**src/rtl/brs_pkg.sv**
```systemverilog
// Shared types and default widths for the BRS rate meter.
// Optional build macro used by this block: BRS_METER_SYNC_EN.
package brs_pkg;

    localparam int CNT_W_DEF  = 16;
    localparam int GATE_W_DEF = 16;

    typedef enum logic [1:0] {
        IDLE = 2'd0,
        GATE = 2'd1,
        HOLD = 2'd2
    } state_t;

endpackage

```
**src/rtl/brs_rate_meter_if.sv**
```systemverilog
// Host-side bus of the rate meter: measurement request plus result handshake.
// Handshake: result_valid stays high, with result/overflow stable, until a cycle
// where result_ready is also high; that cycle transfers the result. start is a
// request, not a handshake: it is only honoured while busy is low.
interface brs_rate_meter_if
    import brs_pkg::*;
#(
    parameter int CNT_W  = CNT_W_DEF,
    parameter int GATE_W = GATE_W_DEF
);
    logic              start;
    logic [GATE_W-1:0] gate_len;
    logic              busy;
    logic [CNT_W-1:0]  result;
    logic              overflow;
    logic              result_valid;
    logic              result_ready;

    modport master (
        output start, gate_len, result_ready,
        input  busy, result, overflow, result_valid
    );

    modport slave (
        input  start, gate_len, result_ready,
        output busy, result, overflow, result_valid
    );

endinterface

```
**src/rtl/brs_edge_detect.sv**
```systemverilog
// Rising-edge detector for the BRS pulse; BRS_METER_SYNC_EN adds a 2-flop
// synchronizer in front of the history flop.
module brs_edge_detect (
    input  logic clk,
    input  logic rst,
    input  logic pulse_in,
    output logic rise
);

`ifdef BRS_METER_SYNC_EN
    logic [1:0] sync_q;
    logic       hist_q;

    always_ff @(posedge clk) begin
        if (rst) begin
            sync_q <= 2'b00;
            hist_q <= 1'b0;
        end else begin
            sync_q <= {sync_q[0], pulse_in};
            hist_q <= sync_q[1];
        end
    end

    assign rise = sync_q[1] & ~hist_q;
`else
    logic hist_q;

    always_ff @(posedge clk) begin
        if (rst) begin
            hist_q <= 1'b0;
        end else begin
            hist_q <= pulse_in;
        end
    end

    assign rise = pulse_in & ~hist_q;
`endif

endmodule

```
**src/rtl/brs_rate_meter.sv**
```systemverilog
// Counts rising edges of the BRS pulse over a gate window of N clk cycles and
// holds the count for a valid/ready readout. Build option: BRS_METER_SYNC_EN.
module brs_rate_meter
    import brs_pkg::*;
#(
    parameter int CNT_W  = CNT_W_DEF,
    parameter int GATE_W = GATE_W_DEF
) (
    input  logic              clk,
    input  logic              rst,
    input  logic              pulse_in,
    brs_rate_meter_if.slave   bus,
    output state_t            state_dbg
);

    localparam logic [CNT_W-1:0]  CNT_ONE  = CNT_W'(1);
    localparam logic [GATE_W-1:0] GATE_ONE = GATE_W'(1);

    state_t            state, state_nxt;
    logic [GATE_W-1:0] win_q, win_nxt;
    logic [CNT_W-1:0]  cnt_q, cnt_nxt;
    logic [CNT_W-1:0]  res_q, res_nxt;
    logic              ovf_q, ovf_nxt;
    logic              rise;
    logic              cnt_max;
    logic [CNT_W-1:0]  cnt_sat;

    brs_edge_detect u_edge (
        .clk      (clk),
        .rst      (rst),
        .pulse_in (pulse_in),
        .rise     (rise)
    );

    assign cnt_max = &cnt_q;
    assign cnt_sat = cnt_max ? cnt_q : cnt_q + CNT_ONE;

    always_ff @(posedge clk) begin
        if (rst) begin
            state <= IDLE;
            win_q <= '0;
            cnt_q <= '0;
            res_q <= '0;
            ovf_q <= 1'b0;
        end else begin
            state <= state_nxt;
            win_q <= win_nxt;
            cnt_q <= cnt_nxt;
            res_q <= res_nxt;
            ovf_q <= ovf_nxt;
        end
    end

    always_comb begin
        state_nxt = state;
        win_nxt   = win_q;
        cnt_nxt   = cnt_q;
        res_nxt   = res_q;
        ovf_nxt   = ovf_q;
        case (state)
            IDLE: begin
                if (bus.start) begin
                    cnt_nxt = '0;
                    ovf_nxt = 1'b0;
                    if (bus.gate_len == '0) begin
                        state_nxt = HOLD;
                        res_nxt   = '0;
                    end else begin
                        state_nxt = GATE;
                        win_nxt   = bus.gate_len;
                    end
                end
            end
            GATE: begin
                if (rise) begin
                    cnt_nxt = cnt_sat;
                    ovf_nxt = ovf_q | cnt_max;
                end
                // Last gated cycle: its own event must land in the result.
                if (win_q == GATE_ONE) begin
                    state_nxt = HOLD;
                    res_nxt   = rise ? cnt_sat : cnt_q;
                end else begin
                    win_nxt = win_q - GATE_ONE;
                end
            end
            HOLD: begin
                if (bus.result_ready) begin
                    state_nxt = IDLE;
                end
            end
            default: begin
                state_nxt = IDLE;
            end
        endcase
    end

    assign bus.busy         = (state != IDLE);
    assign bus.result_valid = (state == HOLD);
    assign bus.result       = res_q;
    assign bus.overflow     = ovf_q;
    assign state_dbg        = state;

endmodule

```
**src/flat_wrapper.sv**
```systemverilog
// flat-port wrapper written by rule: the top's interface ports become plain ports
module brs_rate_meter_flat import brs_pkg::*;
#(
    parameter int CNT_W  = CNT_W_DEF,
    parameter int GATE_W = GATE_W_DEF
)
  (clk, rst, pulse_in, state_dbg, bus_start, bus_gate_len, bus_result_ready, bus_busy, bus_result, bus_overflow, bus_result_valid);
  brs_rate_meter_if #(.CNT_W(CNT_W), .GATE_W(GATE_W)) bus_i ();
  input  logic clk;
  input  logic rst;
  input  logic pulse_in;
  output state_t state_dbg;
  input wire logic [$bits(bus_i.start)-1:0] bus_start;
  input wire logic [$bits(bus_i.gate_len)-1:0] bus_gate_len;
  input wire logic [$bits(bus_i.result_ready)-1:0] bus_result_ready;
  output wire logic [$bits(bus_i.busy)-1:0] bus_busy;
  output wire logic [$bits(bus_i.result)-1:0] bus_result;
  output wire logic [$bits(bus_i.overflow)-1:0] bus_overflow;
  output wire logic [$bits(bus_i.result_valid)-1:0] bus_result_valid;
  assign bus_i.start = bus_start;
  assign bus_i.gate_len = bus_gate_len;
  assign bus_i.result_ready = bus_result_ready;
  assign bus_busy = bus_i.busy;
  assign bus_result = bus_i.result;
  assign bus_overflow = bus_i.overflow;
  assign bus_result_valid = bus_i.result_valid;
  brs_rate_meter #(.CNT_W(CNT_W), .GATE_W(GATE_W)) u_core (.clk(clk), .rst(rst), .pulse_in(pulse_in), .bus(bus_i), .state_dbg(state_dbg));
endmodule
```
**config.mk**
```make
export PLATFORM = ihp-sg13g2
export DESIGN_NAME = brs_rate_meter_flat
export DESIGN_NICKNAME = d
export VERILOG_FILES = /design/src/rtl/brs_pkg.sv /design/src/rtl/brs_rate_meter_if.sv /design/src/rtl/brs_edge_detect.sv /design/src/rtl/brs_rate_meter.sv /design/src/flat_wrapper.sv
export SDC_FILE = /design/constraint.sdc
export NUM_CORES = 1
export LEC_CHECK = 0
export BUFFER_PORTS_ARGS = -buffer_cell sg13g2_buf_2
export CORE_UTILIZATION = 58
export DETAILED_ROUTE_END_ITERATION = 7
export PLACE_DENSITY = 0.83
export SKIP_CTS_REPAIR_TIMING = 1
export SLEW_MARGIN = 15
export SYNTH_ARGS = -nofsm -noshare
export SYNTH_HDL_FRONTEND = slang
export SYNTH_SLANG_ARGS = --single-unit
```
**constraint.sdc**
```tcl
create_clock -name clk -period 1.65 [get_ports clk]
set_input_delay 0.165 -clock clk [delete_from_list [all_inputs] [get_ports clk]]
set_output_delay 0.165 -clock clk [all_outputs]
set_load 0.03 [all_outputs]
```
======== Yosys cells after proc, flatten, opt, wreduce, memory -nomap -nowiden ========
Cells that the tools add are included.
word-level totals
  logic and storage cells ................. 51
  flip-flop bits (word level) ............. 52
cells by class
  muxes and demuxes ....................... 20
  add/subtract/negate cells ............... 2
  bitwise gates (word level) .............. 3
  reductions and logical operators ........ 10
  equal/unequal tests ..................... 10
operator list
  operator                                                                 number
  16-bit two-way mux                                                       9
  16-bit case mux with 2 select lines                                      3
  16-bit by 1-bit adder with 16-bit output (second input constant)         1
  16-bit by 1-bit equality test with 1-bit output (second input constant)  1
  16-bit logical NOT                                                       1
  16-bit AND reduction                                                     1
  16-bit by 1-bit subtractor with 16-bit output (second input constant)    1
  2-bit two-way mux                                                        4
  2-bit != test (second input constant)                                    4
  4-bit AND reduction                                                      2
  2-bit by 1-bit != test with 1-bit output (second input constant)         3
  2-bit case mux with 3 select lines                                       1
  3-bit AND reduction                                                      2
  2-bit nonzero test                                                       2
  2-bit by 1-bit equality test with 1-bit output (second input constant)   1
  2-bit equality test (second input constant)                              1
  2-bit logical NOT                                                        1
  1-bit two-way mux                                                        2
  1-bit case mux with 2 select lines                                       1
  2-bit AND reduction                                                      1
  1-bit AND                                                                1
  1-bit NOT                                                                1
  1-bit bitwise OR                                                         1

======== Longest topological paths before layout ========
Gate-level depths: netlist (run 1).
  depth in word-level cells ............... 5
  gate-level depth with buffers ........... 8
  gate-level depth less buffers ........... 6

======== Hierarchy ========
A second synthesis (run 1) with hierarchy kept.
unflattened totals
  cell total of the unflattened synthesis .. 356
  area, all modules ....................... 5557.2 µm²
by module, submodules not included
  module           cells each  sequential area each (µm²)  times used  area an instance (µm²)
  brs_rate_meter   352         2498.4                      1           5475.6
  brs_edge_detect  4           49.0                        1           81.6

======== Worst setup path after synthesis (run 1) ========
OpenSTA, ideal clock, no wires.
  path kind ............................... reg2reg
  start ................................... register u_core.cnt_q[5]
  end ..................................... register u_core.cnt_q[14]
  path slack .............................. 0.260 ns
  data arrival time ....................... 1.264 ns
  data required time ...................... 1.523 ns
  cell stages (with the launch flop) ...... 7
  library setup time ...................... 0.127 ns
  clock period less this slack ............ 1.390 ns
  cells stage by stage .................... dfrbpq_1 -> nand4_1 -> nor3_2 -> nand4_1 -> a21o_1 -> o21ai_1 -> a21oi_1
on the way
  longest elaborated chain between the ends .. 4
ends and longest elaborated chain
  item                                                                                     line                                        RTL
  from (decl)                                                                              brs_rate_meter.sv:21                        logic [CNT_W-1:0] cnt_q, cnt_nxt;
  from (signal assigned)                                                                   brs_rate_meter.sv:48                        cnt_q <= cnt_nxt;
  16-bit by 1-bit adder with 16-bit output / 16-bit AND reduction (equally long branches)  brs_rate_meter.sv:36, brs_rate_meter.sv:35
  16-bit two-way mux *                                                                     brs_rate_meter.sv:36                        assign cnt_sat = cnt_max ? cnt_q : cnt_q + CNT_ONE;
  16-bit two-way mux *                                                                     -
  16-bit case mux with 2 select lines *                                                    brs_rate_meter.sv:60                        case (state)
Every way passes the cells marked *; elsewhere a longest branch is shown, timed or not.
A chain may end at the register's enable or synchronous reset.

======== Worst setup path after layout (run 1) ========
  start ................................... register u_core.win_q[5]
  end ..................................... register u_core.win_q[14]
on the way
  longest elaborated chain between the ends .. 3
ends and longest elaborated chain
  item                                                                                                                     line                                        RTL
  from (decl)                                                                                                              brs_rate_meter.sv:20                        logic [GATE_W-1:0] win_q, win_nxt;
  from (signal assigned)                                                                                                   brs_rate_meter.sv:47                        win_q <= win_nxt;
  16-bit by 1-bit subtractor with 16-bit output / 16-bit by 1-bit equality test with 1-bit output (equally long branches)  brs_rate_meter.sv:84, brs_rate_meter.sv:80
  16-bit two-way mux / 2-bit != test (equally long branches)                                                               -
  16-bit case mux with 2 select lines / 4-bit AND reduction (equally long branches)                                        -
Parallel ways exist; a longest one is shown, timed or not. The select of a mux whose other input is x is not followed.

==> results of run 1 <==
-- power groups by stage --
stage / clock network (mW) / logic, mW / registers, mW
after floorplan: 0 / 0.222 / 1.81
after global placement: 0 / 0.321 / 1.82
after detailed placement: 0 / 0.327 / 1.82
after CTS: 0.489 / 0.329 / 1.79
after global routing: 0.544 / 0.374 / 1.80
final: 0.484 / 0.335 / 1.79
-- cell type report --
type                       count  area [sq um]  share of cell area [%]
timing repair buffer          79           697                    10.7
tie                           52           377                    5.79
clock buffer                   9           131                    2.00
sequential                    52          2550                    39.1
clock inverter                 4          21.8                   0.334
multi-input combinational    279          2670                    40.9
inverter                      14          76.2                    1.17
-- cell usage in the layout (no fill, tap or decap), drive strengths merged --
cell type	n
nor2b	15
or2	11
nor3	22
dfrbpq	52
or4	4
tiehi	52
nand4	9
buf	88
o21ai	32
nor2	38
and2	11
a21oi	44
a221oi	4
or3	2
inv	18
and3	2
nand2	31
nor4	11
nand2b	5
a21o	4
xnor2	5
and4	1
a22oi	6
nand3	10
mux2	8
xor2	2
nand3b	2
-- worst reg2reg max path, stage delays in order, from the launching register on --
cell	delay, ps
dfrbpq_1	230
or4_1	280
or4_1	310
nor4_1	220
mux2_1	150
nand2_1	70
a21oi_1	90
-- synth_stat cells, drive strengths merged, types with 11 or more instances --
cell type  count  share of area, %
inv           14               1.4
buf           22               2.9
dfrbpq        52                47
or2           11               1.8
nor2b         15               2.5
nor4          11               2.2
o21ai         32               5.3
a21oi         44               7.3
nor2          38               5.1
nor3          22               3.9
and2          11               1.8
nand2         31               4.1
-- layer usage --
metal | track usage, % | vias up | part of all wire [%]
Metal1 | - | 1516 | -
Metal2 | 22.1 | 1284 | 51
Metal3 | 13.8 | 89 | 44
Metal4 | 0.244 | 0 | 5.2
Metal5 | 0 | - | 0
-- path summary, 6_finish.rpt --
| path | from | to | cells past startpoint |
|---|---|---|---|
| max | u_core.win_q[5]$_SDFFE_PP0P_ | u_core.win_q[14]$_SDFFE_PP0P_ | 6 |
| min | rst | u_core.cnt_q[10]$_SDFFE_PP0P_ | 2 |
| max reg2reg | u_core.win_q[5]$_SDFFE_PP0P_ | u_core.win_q[14]$_SDFFE_PP0P_ | 6 |
| min reg2reg | u_core.bus.result[12]$_SDFFE_PP0P_ | u_core.bus.result[12]$_SDFFE_PP0P_ | 2 |
-- flip-flops by register name (all words and copies together), names as in the netlist --
| register | count |
|---|---|
| u_core.bus.overflow | 1 |
| u_core.bus.result | 16 |
| u_core.cnt_q | 16 |
| u_core.state_dbg | 2 |
| u_core.u_edge.hist_q | 1 |
| u_core.win_q | 16 |
-- cell families (layout without fill, tap and decap cells) --
logic type	Yosys count	after routing	synth area share [%]
and+or+nand+nor	174	174	28.5
AOI/OAI and AO/OA	90	90	15.8
DFF	52	52	46.7
buffers and inverters	36	106	4.32
muxes	8	8	2.66
xor gates and xnor gates	7	7	1.86
other	1	52	0.133
==> impl_metrics.json, run 1 <==
{
  "final_cells": 489,
  "syn_area_sq_um": 5460,
  "yosysSeqAreaShare_pct": 46.7,
  "hold_class": "primary input to flop",
  "syn_avg_cell_area_sq_um": 14.8,
  "crit_type": "flop to flop",
  "io_pins": 42,
  "post-dp-hpwl_microns": 8400,
  "cpLargestDelayFamily": "simple AND/OR/NAND/NOR gates",
  "p_sw_mw": 0.511,
  "p_clk_share_pct": 18.5,
  "status": "completed",
  "die_height_microns": 132,
  "max_freq_ghz": 0.679,
  "core_sq_um": 9120,
  "die_area_sq_um": 17400,
  "metal3_length_microns": 4680,
  "first_iter_violations": 199,
  "antenna_found_initial": 0,
  "r2r_setup_slack_ps": 180,
  "cts_root_buffer": "buf_4",
  "crit_slowest_cell": "or4_1",
  "grt_first_pass_wirelength_microns": 17700,
  "wl_per_cell_microns": 21.7,
  "yosysWarnings": 1,
  "holdWs_ps": 93.4,
  "tns_ps": 0,
  "grt_pass1_vias": 3000,
  "drc": 0,
  "critPathBufInv": 0,
  "grt-ovfl-total": 0,
  "drv_fanout": 0,
  "finClkSkew_ps": 9.66,
  "viasPerCell": 5.91,
  "drive_above_1_share_pct": 12.9,
  "row_count": 25,
  "finalHoldViolCount": 0,
  "synth_ff_type": "dfrbpq_1",
  "relSlewSlack_pct": 89.1,
  "drt_wl_total_microns": 10600,
  "cp_cell_sequence": "or4_1 -> or4_1 -> nor4_1 -> mux2_1 -> nand2_1 -> a21oi_1",
  "clock_path_buffers": 2,
  "grt_max_degree": 9,
  "grt_use_total_pct": 8.77,
  "post-place-cells": 474,
  "netSwitchingFraction_pct": 19.6,
  "cts_tree": "built",
  "fin_area_sq_um": 6520,
  "p_total_mw": 2.61,
  "well_tap_count": 0,
  "vias": 2889,
  "setup_ws_ps": 177,
  "fin_crit_ps": 1470,
  "utilization_pct": 71.5,
  "areaGrowthSynthToFinish_pct": 19.4,
  "antenna_left": 0,
  "portBuffers": 41,
  "slew_viol_final": 0,
  "syn_inst": 368,
  "htree_levels": 3,
  "required_ps": 1750,
  "wl_metal4_microns": 553,
  "drv_cap": 0,
  "tightest_slew_ps": 274,
  "leakagePower_nw": 191,
  "rsz0062_at_grt": "false",
  "setup_viol": 0,
  "fillers": 447,
  "endpoint_kind": "flop",
  "num_antenna_cells": 0,
  "crit_top_cell": "or4_1",
  "intPower_mw": 2.10,
  "cts_sinks": 52,
  "pwr-share-seq_pct": 68.7,
  "die_w_microns": 132,
  "fin_crit_sh_pct": 89.3,
  "vdd_ir_drop_max_v": 0.00402,
  "initial_core_util_pct": 59.9,
  "combPwrFrac_pct": 12.8,
  "pre_cts_slack_ps": 203,
  "clk_pin_slew_ps": 50,
  "cts-buffers-inserted": 9,
  "cp_max_fo": 7,
  "cpPeakStageDelay_ps": 310,
  "clk_latency_ps": 240,
  "placed_cell_area_sq_um": 6340,
  "routabilityCongestion": 0.484,
  "cp.arrival_ps": 1580,
  "startpoint_type": "flop",
  "dr.pass1.iters": 4,
  "p_per_area_nw_per_um2": 401,
  "synth-seq-cells": 52,
  "synth_cell_types": 29,
  "num-nets-final": 508,
  "metal2_length_microns": 5390
}
Note: power is estimated with default switching activity, not from simulation.
==> run 2, diff against run 1 <==
--- a/config.mk
+++ b/config.mk
@@ -6,9 +6,9 @@
 export NUM_CORES = 1
 export LEC_CHECK = 0
 export BUFFER_PORTS_ARGS = -buffer_cell sg13g2_buf_2
-export CORE_UTILIZATION = 58
+export CORE_UTILIZATION = 60
 export DETAILED_ROUTE_END_ITERATION = 7
-export PLACE_DENSITY = 0.83
+export PLACE_DENSITY = 0.85
 export SKIP_CTS_REPAIR_TIMING = 1
 export SLEW_MARGIN = 15
 export SYNTH_ARGS = -nofsm -noshare
==> constraint.sdc (replaced) <==
create_clock -name clk -period 1.7 [get_ports clk]
set_input_delay 0.17 -clock clk [delete_from_list [all_inputs] [get_ports clk]]
set_output_delay 0.17 -clock clk [all_outputs]
set_load 0.03 [all_outputs]
==> run 2 against run 1 <==
Against the previous run:
- sequential share of layout area grew 0.35 points
- critical path type unchanged
- highest routed layer is now Metal5
- die area shrank 2.5%
- largest cell class unchanged
- design area shrank 0.89%
- maximum frequency shrank 5.0%
- worst hold slack gained 18 ps
==> impl_metrics.json, run 2 (synthesized netlist as in run 1, its figures left out) <==
{
  "leakagePower_nw": 159,
  "vdd_ir_drop_max_v": 0.00590,
  "areaGrowthSynthToFinish_pct": 18.4,
  "cp_cell_sequence": "nor4_1 -> and3_1 -> nand3_1 -> and2_1 -> buf_2 -> mux2_1 -> nor2b_1",
  "row_count": 24,
  "r2r_start": "u_core.win_q[12]$_SDFFE_PP0P_",
  "tns_ps": 0,
  "slew_viol_final": 0,
  "die_height_microns": 130,
  "drv_cap": 0,
  "relSlewSlack_pct": 85.8,
  "io_pins": 42,
  "crit_slowest_cell": "nor4_1",
  "drive_above_1_share_pct": 11.5,
  "final_cell_mix": "dfrbpq_1, tiehi, a21oi_1, buf_2, nor2_1",
  "grt_first_pass_wirelength_microns": 17300,
  "status": "completed",
  "dr.pass1.iters": 7,
  "cpPeakStageDelay_ps": 310,
  "vias": 2892,
  "cp.arrival_ps": 1650,
  "grt_max_degree": 9,
  "num_antenna_cells": 0,
  "post-dp-hpwl_microns": 8450,
  "post-place-cells": 474,
  "cts_sinks": 52,
  "fillers": 422,
  "p_per_area_nw_per_um2": 389,
  "first_iter_violations": 142,
  "endpoint_kind": "flop",
  "min_from": "pulse_in",
  "startpoint_type": "flop",
  "min_to": "u_core.u_edge.hist_q$_SDFF_PP0_",
  "finalHoldViolCount": 0,
  "grt-ovfl-total": 0,
  "critPathBufInv": 1,
  "die_area_sq_um": 17000,
  "core_sq_um": 8620,
  "r2r_setup_slack_ps": 150,
  "drc": 0,
  "max_freq_ghz": 0.645,
  "grt_use_total_pct": 8.60,
  "hold_class": "primary input to flop",
  "cts_tree": "built",
  "viasPerCell": 5.94,
  "cp.depth": 7,
  "cts-buffers-inserted": 9,
  "drt_wl_total_microns": 10500,
  "crit_type": "flop to flop",
  "portBuffers": 41,
  "antenna_found_initial": 0,
  "reg2reg_depth": 7,
  "finClkSkew_ps": 4.77,
  "cpLargestDelayFamily": "simple AND/OR/NAND/NOR gates",
  "cts_root_buffer": "buf_4",
  "well_tap_count": 0,
  "clk_latency_ps": 230,
  "tightest_slew_ps": 355,
  "required_ps": 1800,
  "worst_hold_path.num_cells": 2,
  "routabilityCongestion": 0.494,
  "setup_viol": 0,
  "clock_path_buffers": 2,
  "wl_per_cell_microns": 21.7,
  "htree_levels": 3,
  "cp_max_fo": 8,
  "initial_core_util_pct": 63.3,
  "die_w_microns": 130,
  "fin_crit_ps": 1550,
  "antenna_left": 0,
  "drv_fanout": 0,
  "grt_pass1_vias": 2941,
  "num-nets-final": 506,
  "final_cells": 487,
  "r2r-end": "u_core.bus.result[11]$_SDFFE_PP0P_",
  "fin_crit_sh_pct": 91.2,
  "rsz0062_at_grt": "false",
  "clk_pin_slew_ps": 50
}
run 2: changes by cell type in the layout (fill, tap and decap cells not counted):
cell	change
buf_1	+5
buf_8	-1
buf_4	-3
buf_2	-3
run 2: metrics by stage:
stage / area (sq um) / setup slack [ps] / hold slack (ps) / utilization, % / total power, mW
6_report: 6460 / 149 / 112 / 74.9 / 2.52
2_1_floorplan: 5830 / 310 / 260 / - / 1.97
3_5_place_dp: 6310 / 211 / 287 / 73.1 / 2.07
3_3_place_gp: 6310 / 270 / 284 / 73.1 / 2.06
5_1_grt: 6460 / 22.4 / 91.1 / 74.9 / 2.61
4_1_cts: 6460 / 183 / 96.3 / 74.9 / 2.52
run 2: how the worst max path moves through the flow:
stage                             startpoint                                 end  slack (ps)
2_1_floorplan   u_core.cnt_q[5]$_SDFFE_PP0P_       u_core.cnt_q[14]$_SDFFE_PP0P_         310
4_1_cts        u_core.win_q[12]$_SDFFE_PP0P_  u_core.bus.result[11]$_SDFFE_PP0P_         180
3_5_place_dp   u_core.win_q[12]$_SDFFE_PP0P_  u_core.bus.result[11]$_SDFFE_PP0P_         210
5_1_grt         u_core.cnt_q[5]$_SDFFE_PP0P_  u_core.bus.result[14]$_SDFFE_PP0P_          20
6_report       u_core.win_q[12]$_SDFFE_PP0P_  u_core.bus.result[11]$_SDFFE_PP0P_         150
3_3_place_gp                bus_gate_len[14]   u_core.bus.result[0]$_SDFFE_PP0P_         270
run 2: layout make-up:
| cell class | count | area (sq um) | area share, % |
|---|---|---|---|
| clock inverter | 4 | 21.8 | 0.337 |
| sequential | 52 | 2550 | 39.4 |
| timing repair buffer | 77 | 639 | 9.89 |
| inverter | 14 | 76.2 | 1.18 |
| clock buffer | 9 | 131 | 2.02 |
| tie | 52 | 377 | 5.84 |
| multi-input combinational | 279 | 2670 | 41.3 |
run 2: power breakdown:
group,total (mW),internal (mW),switching [mW]
Clock,0.460,0.202,0.258
Combinational,0.316,0.118,0.197
Sequential,1.74,1.71,0.0298
run 2: per-layer routing:
layer	track usage, %	vias to the layer above	wire length (microns)
Metal1	-	1512	-
Metal2	21.7	1279	5420
Metal3	13.7	92	4610
Metal4	0	9	446
Metal5	0	-	71
==> run 3, diff against run 2 <==
--- a/config.mk
+++ b/config.mk
@@ -6,9 +6,11 @@
 export NUM_CORES = 1
 export LEC_CHECK = 0
 export BUFFER_PORTS_ARGS = -buffer_cell sg13g2_buf_2
-export CORE_UTILIZATION = 60
+export CELL_PAD_IN_SITES_DETAIL_PLACEMENT = 1
+export CELL_PAD_IN_SITES_GLOBAL_PLACEMENT = 1
+export CORE_UTILIZATION = 49
 export DETAILED_ROUTE_END_ITERATION = 7
-export PLACE_DENSITY = 0.85
+export PLACE_DENSITY = 0.88
 export SKIP_CTS_REPAIR_TIMING = 1
 export SLEW_MARGIN = 15
 export SYNTH_ARGS = -nofsm -noshare
==> run 3 against run 2 <==
Against the previous run:
- power rose by 1.3%
- maximum frequency fell by 2.2%
- highest routed layer is now Metal4
- critical path depth fell by 1
- setup slack got worse by 35 ps
- die area rose by 16%
- sequential share of layout area fell by 0.077 points
- sequential cell count did not move
- count of clock-buffer cells in the layout did not move
- sequential power barely moved
- clock skew rose by 2.4 ps
- worst hold slack got worse by 13 ps
- clock power rose by 5.2%
==> impl_metrics.json, run 3 (synthesized netlist as in run 1, its figures left out) <==
{
  "multi_input_area_sq_um": 2670,
  "crit_type": "flop to flop",
  "relSlewSlack_pct": 85.9,
  "cts_sinks": 52,
  "drc": 0,
  "num_antenna_cells": 0,
  "io_pins": 42,
  "reg2reg_depth": 6,
  "routabilityCongestion": 0.464,
  "tns_ps": 0,
  "worst_hold_path.num_cells": 2,
  "metal2_length_microns": 6820,
  "cp_max_fo": 5,
  "p_per_area_nw_per_um2": 394,
  "clock_path_buffers": 2,
  "min_to": "u_core.u_edge.hist_q$_SDFF_PP0_",
  "leakagePower_nw": 237,
  "r2r_setup_slack_ps": 110,
  "grt_max_degree": 9,
  "regArea_sq_um": 2550,
  "vias": 2936,
  "vdd_ir_drop_max_v": 0.00309,
  "drt_wl_total_microns": 11900,
  "fillers": 780,
  "htree_levels": 3,
  "core_sq_um": 10700,
  "antenna_found_initial": 0,
  "holdWs_ps": 98.4,
  "grt_use_total_pct": 8.58,
  "antenna_left": 0,
  "dr.pass1.iters": 4,
  "clk_pin_slew_ps": 50,
  "hold_class": "primary input to flop",
  "die_area_sq_um": 19800,
  "status": "completed",
  "wl_per_cell_microns": 24.5,
  "cp.arrival_ps": 1680,
  "drv_fanout": 0,
  "row_count": 27,
  "slew_viol_final": 0,
  "portBuffers": 41,
  "num-nets-final": 505,
  "viasPerCell": 6.04,
  "areaGrowthSynthToFinish_pct": 18.6,
  "first_iter_violations": 191,
  "finClkSkew_ps": 7.14,
  "cts_tree": "built",
  "well_tap_count": 0,
  "cts_root_buffer": "buf_4",
  "drv_cap": 0,
  "cts-buffers-inserted": 9,
  "r2r_start": "u_core.cnt_q[3]$_SDFFE_PP0P_",
  "initial_core_util_pct": 50.9,
  "drive_above_1_share_pct": 12.1,
  "endpoint_kind": "flop",
  "rsz0062_at_grt": "false",
  "clk_latency_ps": 240,
  "post-dp-hpwl_microns": 9490,
  "grt_first_pass_wirelength_microns": 19100,
  "final_cell_mix": "dfrbpq_1, tiehi, buf_2",
  "max_freq_ghz": 0.630,
  "wl_metal4_microns": 423,
  "metal3_length_microns": 4680,
  "tightest_slew_ps": 353,
  "fin_crit_sh_pct": 93.3,
  "setup_viol": 0,
  "die_height_microns": 141,
  "required_ps": 1790,
  "finalHoldViolCount": 0,
  "startpoint_type": "flop",
  "min_from": "pulse_in",
  "grt-ovfl-total": 0,
  "r2r-end": "u_core.bus.result[14]$_SDFFE_PP0P_",
  "die_w_microns": 141,
  "fin_crit_ps": 1590,
  "grt_pass1_vias": 2964
}
[run 3: cell types whose count changed in the layout (fill, tap and decap cells not counted), sizes merged]
cell / delta
buf: -1
[run 3: cell type report]
cell class	instances	share of cell area (%)
Clock buffer	9	2.02
Clock inverter	4	0.336
Inverter	14	1.18
Multi-Input combinational cell	279	41.2
Sequential cell	52	39.4
Tie cell	52	5.83
Timing Repair Buffer	76	10.1
[run 3: critical path, cell delays in order (launching register included)]
cell and delay (ps):
dfrbpq_1 250, nand4_1 330, nor3_2 200, nand4_1 280
xnor2_1 130, nand2_1 90, a221oi_1 150
[run 3: layer usage]
metal / track usage, % / share of wire (%) / vias up
Metal1: - / - / 1504
Metal2: 24.0 / 57 / 1352
Metal3: 11.8 / 39 / 80
Metal4: 0.0708 / 3.5 / 0
Metal5: 0 / 0 / -
[run 3: worst max path at each step]
stage	endpoint	cells past startpoint	from	slack, ps
after floorplan	u_core.cnt_q[14]$_SDFFE_PP0P_	6	u_core.cnt_q[5]$_SDFFE_PP0P_	310
after global placement	u_core.bus.result[0]$_SDFFE_PP0P_	8	bus_gate_len[14]	140
after detailed placement	u_core.bus.result[11]$_SDFFE_PP0P_	8	bus_gate_len[14]	80
after CTS	u_core.bus.result[14]$_SDFFE_PP0P_	6	u_core.cnt_q[3]$_SDFFE_PP0P_	140
after global routing	u_core.bus.result[14]$_SDFFE_PP0P_	6	u_core.cnt_q[3]$_SDFFE_PP0P_	4
final	u_core.bus.result[14]$_SDFFE_PP0P_	6	u_core.cnt_q[3]$_SDFFE_PP0P_	110
[run 3: per-stage QoR]
| step | cell area (sq um) | utilization [%] | setup WS, ps | instances | total power, mW |
|---|---|---|---|---|---|
| finish | 6470 | 60.3 | 114 | 486 | 2.55 |
| global route | 6470 | 60.3 | 4.41 | 486 | 2.66 |
| CTS | 6470 | 60.3 | 139 | 486 | 2.56 |
| detailed placement | 6320 | 58.9 | 83.5 | 473 | 2.08 |
| global placement | 6320 | 58.9 | 141 | 473 | 2.07 |
| floorplan | 5830 | - | 310 | 419 | 1.97 |
[run 3: power breakdown]
group	total, mW	internal, mW	switching (mW)
logic	0.326	0.122	0.204
clock network	0.484	0.203	0.281
registers	1.74	1.71	0.0306
total	2.55	2.03	0.515
